`config.mk`:
```
export PLATFORM = asap7
export DESIGN_NAME = soc_run_monitor_flat
export DESIGN_NICKNAME = d
export VERILOG_FILES = /design/src/rtl/soc_run_monitor_if.sv /design/src/rtl/soc_run_monitor.sv /design/src/flat_wrapper.sv
export SDC_FILE = /design/constraint.sdc
export NUM_CORES = 1
export LEC_CHECK = 0
export ABC_AREA = 1
export BUFFER_PORTS_ARGS = -buffer_cell BUFx3_ASAP7_75t_R
export CAP_MARGIN = 25
export CORE_MARGIN = 1
export CORE_UTILIZATION = 25
export CORNER = TC
export CTS_CLUSTER_SIZE = 24
export DETAILED_ROUTE_END_ITERATION = 7
export HOLD_SLACK_MARGIN = 8.0
export PLACE_DENSITY_LB_ADDON = 0.12
export SYNTH_ARGS = -nofsm -noshare
export SYNTH_HDL_FRONTEND = slang
export SYNTH_SLANG_ARGS = --single-unit
```
`constraint.sdc`:
```
# times in ps, capacitances in fF
create_clock -name clk_i -period 608 [get_ports clk_i]
set_clock_uncertainty 20 [all_clocks]
set_input_delay 182.4 -clock clk_i [delete_from_list [all_inputs] [get_ports clk_i]]
set_output_delay 182.4 -clock clk_i [all_outputs]
set_load 3 [all_outputs]
```
`src/rtl/soc_run_monitor_if.sv`:
```
// Bundle of control, per-core completion and status signals for soc_run_monitor.
// The master side starts and clears runs and supplies core results; the slave side reports status.
interface soc_run_monitor_if #(
  parameter int NCORES     = 3,
  parameter int DATA_WIDTH = 32,
  parameter int CW         = 7
);
  logic                         fetch_enable_i;
  logic                         clear_i;
  logic [NCORES-1:0]            mem_flag_i;
  logic [NCORES*DATA_WIDTH-1:0] mem_result_i;

  logic [NCORES-1:0]            captured_o;
  logic [NCORES*DATA_WIDTH-1:0] result_o;
  logic [DATA_WIDTH-1:0]        voted_result_o;
  logic [NCORES-1:0]            agree_o;
  logic                         mismatch_o;
  logic                         busy_o;
  logic                         done_o;
  logic                         timeout_o;
  logic [CW-1:0]                cycles_o;
  logic [1:0]                   state_o;

  // Flags are level-sampled on every rising edge; there is no back-pressure,
  // so a core's flag counts only on the first RUN edge it is seen high.
  modport master (
    output fetch_enable_i, clear_i, mem_flag_i, mem_result_i,
    input  captured_o, result_o, voted_result_o, agree_o, mismatch_o,
           busy_o, done_o, timeout_o, cycles_o, state_o
  );

  modport slave (
    input  fetch_enable_i, clear_i, mem_flag_i, mem_result_i,
    output captured_o, result_o, voted_result_o, agree_o, mismatch_o,
           busy_o, done_o, timeout_o, cycles_o, state_o
  );
endinterface

```
`src/rtl/soc_run_monitor.sv`:
```
// End-of-run monitor: latches each core's first result, majority-votes them and
// reports done / timeout / mismatch with an on-chip RUN-cycle watchdog.
module soc_run_monitor #(
  parameter int NCORES         = 3,
  parameter int DATA_WIDTH     = 32,
  parameter int TIMEOUT_CYCLES = 100
) (
  input logic              clk_i,
  input logic              rst_ni,
  soc_run_monitor_if.slave bus
);
  localparam int CW = $clog2(TIMEOUT_CYCLES + 1);
  localparam int DW = DATA_WIDTH;
  localparam logic [CW-1:0] LAST_CYC = CW'(TIMEOUT_CYCLES - 1);

  typedef enum logic [1:0] {S_IDLE, S_RUN, S_DONE, S_TIMEOUT} state_e;

  state_e               state_q, state_d;
  logic [NCORES-1:0]    cap_q, cap_d;
  logic [NCORES*DW-1:0] res_q, res_d;
  logic [CW-1:0]        cyc_q, cyc_d;

  logic [DW-1:0]        voted;
  logic [NCORES-1:0]    col;
  logic [NCORES-1:0]    agree;
  logic                 mm;

  function automatic logic majority(input logic [NCORES-1:0] v);
    int c;
    c = 0;
    for (int k = 0; k < NCORES; k++) c = c + int'(v[k]);
    return c > (NCORES / 2);
  endfunction

  always_ff @(posedge clk_i or negedge rst_ni) begin
    if (!rst_ni) begin
      state_q <= S_IDLE;
      cap_q   <= '0;
      res_q   <= '0;
      cyc_q   <= '0;
    end else begin
      state_q <= state_d;
      cap_q   <= cap_d;
      res_q   <= res_d;
      cyc_q   <= cyc_d;
    end
  end

  // clear_i is checked before any state so it overrides start, capture and timeout.
  always_comb begin
    state_d = state_q;
    cap_d   = cap_q;
    res_d   = res_q;
    cyc_d   = cyc_q;
    if (bus.clear_i) begin
      state_d = S_IDLE;
    end else begin
      unique case (state_q)
        S_IDLE: begin
          if (bus.fetch_enable_i) begin
            state_d = S_RUN;
            cap_d   = '0;
            res_d   = '0;
            cyc_d   = '0;
          end
        end
        S_RUN: begin
          for (int k = 0; k < NCORES; k++) begin
            if (bus.mem_flag_i[k] && !cap_q[k]) begin
              cap_d[k]           = 1'b1;
              res_d[k*DW +: DW]  = bus.mem_result_i[k*DW +: DW];
            end
          end
          if (&cap_d)                state_d = S_DONE;
          else if (cyc_q == LAST_CYC) state_d = S_TIMEOUT;
          else                        cyc_d   = cyc_q + 1'b1;
        end
        default: state_d = state_q;
      endcase
    end
  end

  // Uncaptured slots hold zero, so they naturally vote 0.
  always_comb begin
    voted = '0;
    col   = '0;
    for (int b = 0; b < DW; b++) begin
      for (int k = 0; k < NCORES; k++) col[k] = res_q[k*DW + b];
      voted[b] = majority(col);
    end
  end

  always_comb begin
    mm    = 1'b0;
    agree = '0;
    for (int i = 0; i < NCORES; i++) begin
      agree[i] = cap_q[i] && (res_q[i*DW +: DW] == voted);
      for (int j = i + 1; j < NCORES; j++) begin
        if (cap_q[i] && cap_q[j] && (res_q[i*DW +: DW] != res_q[j*DW +: DW])) mm = 1'b1;
      end
    end
  end

  assign bus.captured_o     = cap_q;
  assign bus.result_o       = res_q;
  assign bus.voted_result_o = voted;
  assign bus.agree_o        = agree;
  assign bus.mismatch_o     = mm && (state_q != S_IDLE);
  assign bus.busy_o         = (state_q == S_RUN);
  assign bus.done_o         = (state_q == S_DONE);
  assign bus.timeout_o      = (state_q == S_TIMEOUT);
  assign bus.cycles_o       = cyc_q;
  assign bus.state_o        = state_q;
endmodule

```
`src/flat_wrapper.sv`:
```
// flat-port wrapper written by rule: the top's interface ports become plain ports
module soc_run_monitor_flat 
#(
  parameter int NCORES         = 3,
  parameter int DATA_WIDTH     = 32,
  parameter int TIMEOUT_CYCLES = 100
)
  (clk_i, rst_ni, bus_fetch_enable_i, bus_clear_i, bus_mem_flag_i, bus_mem_result_i, bus_captured_o, bus_result_o, bus_voted_result_o, bus_agree_o, bus_mismatch_o, bus_busy_o, bus_done_o, bus_timeout_o, bus_cycles_o, bus_state_o);
  soc_run_monitor_if #(.NCORES(NCORES), .DATA_WIDTH(DATA_WIDTH), .CW(($clog2((100) + 1)))) bus_i ();
  input logic clk_i;
  input logic rst_ni;
  input wire logic [$bits(bus_i.fetch_enable_i)-1:0] bus_fetch_enable_i;
  input wire logic [$bits(bus_i.clear_i)-1:0] bus_clear_i;
  input wire logic [$bits(bus_i.mem_flag_i)-1:0] bus_mem_flag_i;
  input wire logic [$bits(bus_i.mem_result_i)-1:0] bus_mem_result_i;
  output wire logic [$bits(bus_i.captured_o)-1:0] bus_captured_o;
  output wire logic [$bits(bus_i.result_o)-1:0] bus_result_o;
  output wire logic [$bits(bus_i.voted_result_o)-1:0] bus_voted_result_o;
  output wire logic [$bits(bus_i.agree_o)-1:0] bus_agree_o;
  output wire logic [$bits(bus_i.mismatch_o)-1:0] bus_mismatch_o;
  output wire logic [$bits(bus_i.busy_o)-1:0] bus_busy_o;
  output wire logic [$bits(bus_i.done_o)-1:0] bus_done_o;
  output wire logic [$bits(bus_i.timeout_o)-1:0] bus_timeout_o;
  output wire logic [$bits(bus_i.cycles_o)-1:0] bus_cycles_o;
  output wire logic [$bits(bus_i.state_o)-1:0] bus_state_o;
  assign bus_i.fetch_enable_i = bus_fetch_enable_i;
  assign bus_i.clear_i = bus_clear_i;
  assign bus_i.mem_flag_i = bus_mem_flag_i;
  assign bus_i.mem_result_i = bus_mem_result_i;
  assign bus_captured_o = bus_i.captured_o;
  assign bus_result_o = bus_i.result_o;
  assign bus_voted_result_o = bus_i.voted_result_o;
  assign bus_agree_o = bus_i.agree_o;
  assign bus_mismatch_o = bus_i.mismatch_o;
  assign bus_busy_o = bus_i.busy_o;
  assign bus_done_o = bus_i.done_o;
  assign bus_timeout_o = bus_i.timeout_o;
  assign bus_cycles_o = bus_i.cycles_o;
  assign bus_state_o = bus_i.state_o;
  soc_run_monitor #(.NCORES(NCORES), .DATA_WIDTH(DATA_WIDTH), .TIMEOUT_CYCLES(TIMEOUT_CYCLES)) u_core (.clk_i(clk_i), .rst_ni(rst_ni), .bus(bus_i));
endmodule
```
### After elaboration in Yosys (flattened, before gate mapping)

Index checks and enable logic that the tools add are counted.

| cells by class | value |
|---|---|
| $add $sub $neg | 65 |
| order comparisons | 32 |
| equality and inequality tests | 18 |
| mux-type cells | 28 |
| bitwise operators | 1 |
| reduce and logical (&&, ||, !) cells | 27 |

Operators with widths:

| cell | number |
|---|---|
| $add 32x2->32 | 32 |
| $gt 32x2->1 const B | 32 |
| $pmux 96 s2 | 1 |
| $eq 32x32->1 | 3 |
| $mux 32 | 3 |
| $mux 96 | 1 |
| $ne 32x32->1 | 3 |
| $add 1x1->2 | 32 |
| $mux 7 | 3 |
| $pmux 7 s2 | 1 |
| $logic_and 1x1->1 | 13 |
| $mux 1 | 12 |
| $reduce_and 4->1 | 3 |
| $reduce_and 3->1 | 3 |
| $mux 2 | 4 |
| $add 7x1->7 const B | 1 |
| $eq 7x7->1 const B | 1 |
| $ne 2x1->1 const B | 3 |
| $ne 2x2->1 const B | 3 |
| $pmux 3 s2 | 1 |
| $reduce_and 5->1 | 1 |
| $eq 2x2->1 const B | 2 |
| $ne 4x2->1 const B | 1 |
| $pmux 2 s2 | 1 |
| other kinds (8) | 11 |

| word-level totals | value |
|---|---|
| flip-flop bits (word level) | 108 |
| bits of input ports | 103 |
| word-level logic and storage cells | 177 |

### Logic depth before layout (Yosys ltp)

Gate-level depths: netlist of the first run.

| depth | value |
|---|---|
| depth in word-level cells | 9 |
| gate-level depth with buffers | 11 |
| mapped depth without buffers | 9 |

### Worst setup path before layout of the first run

OpenSTA, ideal clock, no wires.

| path | value |
|---|---|
| path kind | reg2out |
| start | register u_core.res_q[40], in the netlist u_core.bus.result_o[40] |
| end | output port bus_mismatch_o |
| arrival time | 246.0 ps |
| setup slack | 159.6 ps |
| stages on the path, launching flop included | 11 |
| cell sequence | DFFASRHQNx1 BUFx2 INVx1 NAND2x1 NAND2x1 NOR2x1 NAND2x1 NOR2x1 NAND2x1 OAI21x1 AOI21x1 |

| on the way | value |
|---|---|
| word-level cells in the longest chain between the ends | 6 |
| elaborated cells between the ends (all ways) | 8 |
| those cells by class | eq/ne (2); mux (3); reduce/logical (3) |

Ends and longest elaborated chain:

| item | line | text |
|---|---|---|
| start: declaration | soc_run_monitor.sv:20 | `logic [NCORES*DW-1:0] res_q, res_d;` |
| start signal: assignment | soc_run_monitor.sv:44 | `res_q <= res_d;` |
| $ne 32x32->1 | soc_run_monitor.sv:99 | `if (cap_q[i] && cap_q[j] && (res_q[i*DW +: DW] != res_q[j*DW +: DW])) mm = 1'b1;` |
| $logic_and 1x1->1 | soc_run_monitor.sv:99 |  |
| $mux 1 (2 in series) | soc_run_monitor.sv:99 |  |
| $mux 1 * | soc_run_monitor.sv:99 |  |
| $logic_and 1x1->1 * | soc_run_monitor.sv:108 | `assign bus.mismatch_o = mm && (state_q != S_IDLE);` |
| end: declaration | flat_wrapper.sv:20 | `output wire logic [$bits(bus_i.mismatch_o)-1:0] bus_mismatch_o;` |

Every way passes the cells marked *; elsewhere a longest branch is shown, timed or not.

### Final worst setup path of the first run

| path | value |
|---|---|
| start | register u_core.res_q[17], in the netlist u_core.bus.result_o[17] |
| end | output port bus_agree_o[2] |

| on the way | value |
|---|---|
| word-level cells in the longest chain between the ends | 5 |

Ends and longest elaborated chain:

| item | line | text |
|---|---|---|
| $add 1x1->2 | soc_run_monitor.sv:31 | `for (int k = 0; k < NCORES; k++) c = c + int'(v[k]);` |
| $add 32x2->32 | soc_run_monitor.sv:31 |  |
| $gt 32x2->1 | soc_run_monitor.sv:32 | `return c > (NCORES / 2);` |
| $eq 32x32->1 | soc_run_monitor.sv:97 | `agree[i] = cap_q[i] && (res_q[i*DW +: DW] == voted);` |
| $logic_and 1x1->1 | soc_run_monitor.sv:97 |  |
| end: declaration | flat_wrapper.sv:19 | `output wire logic [$bits(bus_i.agree_o)-1:0] bus_agree_o;` |

Every way passes these cells.

==> results.cfg, run 1 <==
[cells_and_area]
fin_nets = 1500
final_cells = 1571
final_common_cell = BUFx3
final_cell_mix = BUFx3 (255), NAND2x1 (147), AND3x1 (147), INVx1 (113)
final_layout_size_suffix_gt1_share_pct = 35.3
diodes = 0
synthToLayoutAreaGrowth_pct = 21.5

[route]
wl_per_cell_um = 3.37
totalWireLength_um = 5300
dr.pass1.iters = 4
avgViaCountPerCell = 7.29
drt_iter0_drc = 239
via_count = 11400
drc = 0
drtAntennaViolNets = 0

[synthesis]
synthTopCellsByArea = DFFASRHQNx1 (31%), AND3x1 (9.6%), NAND2x1 (9.6%)
ys_types = 36
synth-async-reset-ratio_pct = 100
synth_seq_area_share_pct = 30.6
synthAdderAreaFrac_pct = 1.96
synthXorXnorAreaFrac_pct = 9.23
postSynthCellCount = 1086
yosys.area_share.simple_pct = 33.8
synth-compound-area-share_pct = 16.0
synth_top_cell_by_area = DFFASRHQNx1
ys.flop_type = DFFASRHQNx1
syn_area_um2 = 134
yosysTopAreaCellShare_pct = 30.6
synth.avg_cell_area_um2 = 0.123
synth_warnings = 1
ys_seq_elements = 108
synth_comb_area_leader = simple AND/OR/NAND/NOR gates

[global_routing]
grt-ovfl-total = 0
grt_pass1_vias = 10100
grt_pass1_wl_um = 7290
grt.total_usage_pct = 9.89
grt_max_degree = 53

[die]
die_h_um = 25.1
initial_utilization_pct = 25.3
die-area_um2 = 632
die_w_um = 25.1
std_cell_rows = 85
ioPinCount = 250
core_um2 = 529

[critical_path]
critPathLaunchType = flop
critPathTopFamily = flip-flops
worst_path_max_delay_cell = DFFASRHQNx1
crit_required_ps = 406
path_class = reg -> out
slowest_delay_ps = 91
arrival_ps = 369
crit_buf_inv = 2
path_max_fanout = 7
critical_path.cell_chain = INVx1, OA21x2, AOI21x1, NOR3x1, NAND2x1, NOR2x1, NAND2x1, NOR2x1, BUFx3
setup.worst_path.end_class = output port

[clocking]
cts_resized = 0
h-tree-depth = 3
cts_root_buf = BUFx8
cts_tree = done
numCtsBuffers = 9
insertion_delay_ps = 62
cts_setup_buffers = 0
postCtsHoldBufs = 0
numClockSinks = 108
clk_pin_slew_worst_paths_ps = 21
clock_path_buffers = 2

[min_path]
hold_class = reg -> reg

[timing]
rsz0062_at_grt = no
slew_headroom_pct = 41.7
setup_viol_count_final = 0
tightest_slew_ps = 187
hold_viol = 0
fin_crit_ps = 572
setup_tns_ps = 0
post-route-period-util_pct = 94.0
slew_viol_final = 0
fin_ws_ps = 36.5
timing.fmax_mhz = 1750

[placed_design]
globalplace.congestion = 0.606
place_inst = 1556
io_buffers = 249
hpwlAfterDp_um = 4270
pre_cts_slack_ps = 103

[power]
power_density_nw_per_um2 = 7660
p_leak_nw = 137
ir_drop_mv = 1.34

[run_status]
outcome = completed

[job]
drv_cap = 0
-- through the flow --
step | hold slack [ps] | instance area (um^2) | utilization, % | power, mW
after detailed placement | 67.6 | 160 | 30.3 | 1.10
after CTS | 67.6 | 163 | 30.7 | 1.25
after global routing | 70.6 | 163 | 30.7 | 1.30
final | 67.8 | 163 | 30.7 | 1.25
after global placement | 67.0 | 160 | 30.3 | 1.11
after floorplan | 53.8 | 139 | - | 0.905
-- where the power goes --
part	internal, mW	total (mW)	switching, mW
combinational	0.348	0.803	0.454
sequential	0.215	0.297	0.0822
clock	0.0670	0.146	0.0794
total	0.629	1.25	0.616
-- synth_stat cells, drive strengths merged (6+ instances only) --
cell	count
XNOR2	72
OR3	52
OA21	14
MAJ	20
NAND3	11
AOI21	11
AND4	6
DFFASRHQN	108
BUF	63
AO21	131
OAI21	25
AND3	147
INV	121
OAI22	10
NOR2	109
NOR3	10
NAND2	149
-- state kept, by name, indices dropped and copies added (netlist names) --
signal,cells
u_core.bus.captured_o,3
u_core.bus.state_o,2
u_core.bus.result_o,96
u_core.bus.cycles_o,7
-- per-layer routing --
layer  track usage [%]  up-vias  wire, um  share of wire (%)
M7                   0        -         0                  0
M6                   0        0         0                  0
M5                2.57        2       175                3.3
M4                2.98      155       353                6.7
M3                19.7      603      2550                 48
M2                22.9     6615      2220                 42
M1                   -     4072         -                  -
-- worst paths after layout --
path                                          from                       to  slack, ps  cells after the start
max                        u_core.bus.result_o[17]           bus_agree_o[2]         36                      9
min                         u_core.bus.cycles_o[5]   u_core.bus.cycles_o[6]         68                      3
max reg2reg                  u_core.bus.state_o[1]   u_core.bus.result_o[2]        186                      8
min reg2reg                 u_core.bus.cycles_o[5]   u_core.bus.cycles_o[6]         68                      3
max in group asynchronous                   rst_ni  u_core.bus.result_o[18]        322                      2
min in group asynchronous                   rst_ni   u_core.bus.cycles_o[6]        112                      1
-- cell families after synthesis --
group	count (synthesis)
buffers and inverters	184
XOR/XNOR	77
other	1
flip-flops	108
AO/OA/AOI/OAI	200
adder cells (fa/ha/maj)	20
AND/OR/NAND/NOR	496
-- layout make-up --
cell class	instances	area, um^2
clock inverters	3	0.248
clock buffers	12	2.03
inverters	121	5.58
well taps	170	4.96
tie cells	108	4.72
flip-flops and latches	108	40.9
multi-input cells	793	81.7
fillers	2733	367
repair buffers	256	22.5
-- worst min-delay path, stage by stage (launching register included) --
cell	delay, ps
DFFASRHQNx1	58
OR4x1	18
AO21x1	18
OAI21x1	9
Power figures use the tool's default switching activity.
==> inputs of run 2 (changes only) <==
--- a/config.mk
+++ b/config.mk
@@ -8,6 +8,8 @@
 export ABC_AREA = 1
 export BUFFER_PORTS_ARGS = -buffer_cell BUFx3_ASAP7_75t_R
 export CAP_MARGIN = 25
+export CELL_PAD_IN_SITES_DETAIL_PLACEMENT = 0
+export CELL_PAD_IN_SITES_GLOBAL_PLACEMENT = 2
 export CORE_MARGIN = 1
 export CORE_UTILIZATION = 25
 export CORNER = TC
==> run 2 against run 1 <==
  * Cell area grew 0.28%
  * Sequential cell count stayed put
  * Clock power grew 12%
  * Cell count unchanged
  * Core utilization increased by 0.085 points
  * Non-clock buffer count fell by 1
  * Critical path depth increased by 1
  * Count of clock-buffer cells in the layout is 3 higher
  * Worst hold slack got worse by 0.75 ps
  * Die area unchanged
  * Sequential share of layout area down 0.070 points
  * Maximum frequency up 0.44%
  * Critical endpoint unchanged
==> results.cfg, run 2 (synthesis gave the netlist of run 1 again) <==
[clocking]
h-tree-depth = 3
clock_path_buffers = 2
cts_tree = done
numCtsBuffers = 9
clk_pin_slew_worst_paths_ps = 22
numClockSinks = 108
cts_resized = 0
insertion_delay_ps = 61
cts_setup_buffers = 0
postCtsHoldBufs = 0
cts_root_buf = BUFx8

[critical_path]
critPathLaunchType = flop
slowest_delay_ps = 87
crit_buf_inv = 2
arrival_ps = 367
crit_required_ps = 406
setup.worst_path.end_class = output port
cp.depth = 10
path_class = reg -> out
critical_path.cell_chain = INVx1, NAND2x1, NOR2x1, AO21x1, NOR2x1, NAND3x1, NOR2x1, NAND2x1, NOR2x1, BUFx3
critPathTopFamily = simple AND/OR/NAND/NOR gates
worst_path_max_delay_cell = DFFASRHQNx1
cpMostUsedCell = NOR2x1
path_max_fanout = 7
reg2reg_depth = 6

[die]
std_cell_rows = 85
die-area_um2 = 632
initial_utilization_pct = 25.3
die_h_um = 25.1
die_w_um = 25.1
ioPinCount = 250
core_um2 = 529

[global_routing]
grt_pass1_vias = 10100
grt_pass1_wl_um = 7320
grt-ovfl-total = 0
grt.total_usage_pct = 10.0
grt_max_degree = 84

[power]
p_switching_mw = 0.618
p_leak_nw = 138
p_int_mw = 0.646
p_comb_share_pct = 63.6
power_density_nw_per_um2 = 7760
ir_drop_mv = 1.39
switching_share_pct = 48.9
seq_power_share_pct = 23.5
p_clk_share_pct = 12.9

[cells_and_area]
register_area_um2 = 40.9
fin_nets = 1499
multi_input_area_um2 = 81.7
fin_util_pct = 30.8
final_cells = 1571
fillers = 2727
final_common_cell = BUFx3
postLayoutCellArea_um2 = 163
final_cell_mix = BUFx3 (253), NAND2x1 (147), AND3x1 (147), INVx1 (113)
final_layout_size_suffix_gt1_share_pct = 35.3
synthToLayoutAreaGrowth_pct = 21.9
diodes = 0
largest_register_ffs = 96

[route]
wl_m3_um = 2600
m2Wirelength_um = 2250
drtAntennaViolNets = 0
drt_iter0_drc = 189
avgViaCountPerCell = 7.18
wl_per_cell_um = 3.40
totalWireLength_um = 5350
via_count = 11300
drc = 0
dr.pass1.iters = 3
wl_m4_um = 335

[job]
drv_cap = 0

[timing]
tightest_slew_ps = 230
fin_crit_ps = 569
slew_viol_final = 0
timing.fmax_mhz = 1760
setup_viol_count_final = 0
holdWs_ps = 67.0
slew_headroom_pct = 28.2
post-route-period-util_pct = 93.6
rsz0062_at_grt = no
hold_viol = 0
setup_tns_ps = 0

[placed_design]
io_buffers = 249
place_inst = 1555
hpwlAfterDp_um = 4300
placed_cell_area_um2 = 160
globalplace.congestion = 0.601

[min_path]
hold_path_depth = 3
hold_class = reg -> reg

[run_status]
outcome = completed
==> run 2: stage by stage <==
step	setup WS [ps]	power, mW
global route	20.7	1.32
global placement	98.8	1.11
detailed placement	106	1.11
finish	39.0	1.26
floorplan	160	0.905
CTS	32.3	1.28
==> run 2: area by class of cell <==
class                           instances  share of cell area (%)
Timing Repair Buffer                  255                    13.8
Tie cell                              108                    2.90
Tap cell                              170                    3.04
Clock buffer                           15                    1.58
Sequential cell                       108                    25.1
Multi-Input combinational cell        793                    50.1
Inverter                              121                    3.42
Clock inverter                          1                  0.0715
==> run 2: worst min-delay path: stages, from the launching register on <==
cell and delay (ps):
DFFASRHQNx1 57, OR4x1 18, AO21x1 18, OAI21x1 9
==> run 2: metal layers <==
layer	share of wire [%]	vias to the layer above	GRT usage [%]
M1	-	4071	-
M2	42	6524	22.9
M3	49	529	20.2
M4	6.3	162	3.40
M5	3.1	0	2.24
M6	0	0	0
M7	0	-	0
==> run 2: path summary, 6_finish.rpt <==
path / startpoint / end / slack [ps]
setup / recovery: u_core.bus.result_o[82] / bus_agree_o[2] / 39
hold / removal: u_core.bus.cycles_o[5] / u_core.bus.cycles_o[6] / 67
min in group asynchronous: rst_ni / u_core.bus.result_o[37] / 103
setup reg to reg: u_core.bus.state_o[1] / u_core.bus.result_o[2] / 197
max in group asynchronous: rst_ni / u_core.bus.cycles_o[4] / 329
hold reg to reg: u_core.bus.cycles_o[5] / u_core.bus.cycles_o[6] / 67
==> run 2: power by group through the flow <==
stage	logic, mW	registers, mW	clock network, mW
3_5_place_dp	0.808	0.302	0
3_3_place_gp	0.813	0.302	0
6_report	0.804	0.298	0.163
2_1_floorplan	0.643	0.262	0
4_1_cts	0.811	0.298	0.166
5_1_grt	0.841	0.303	0.173
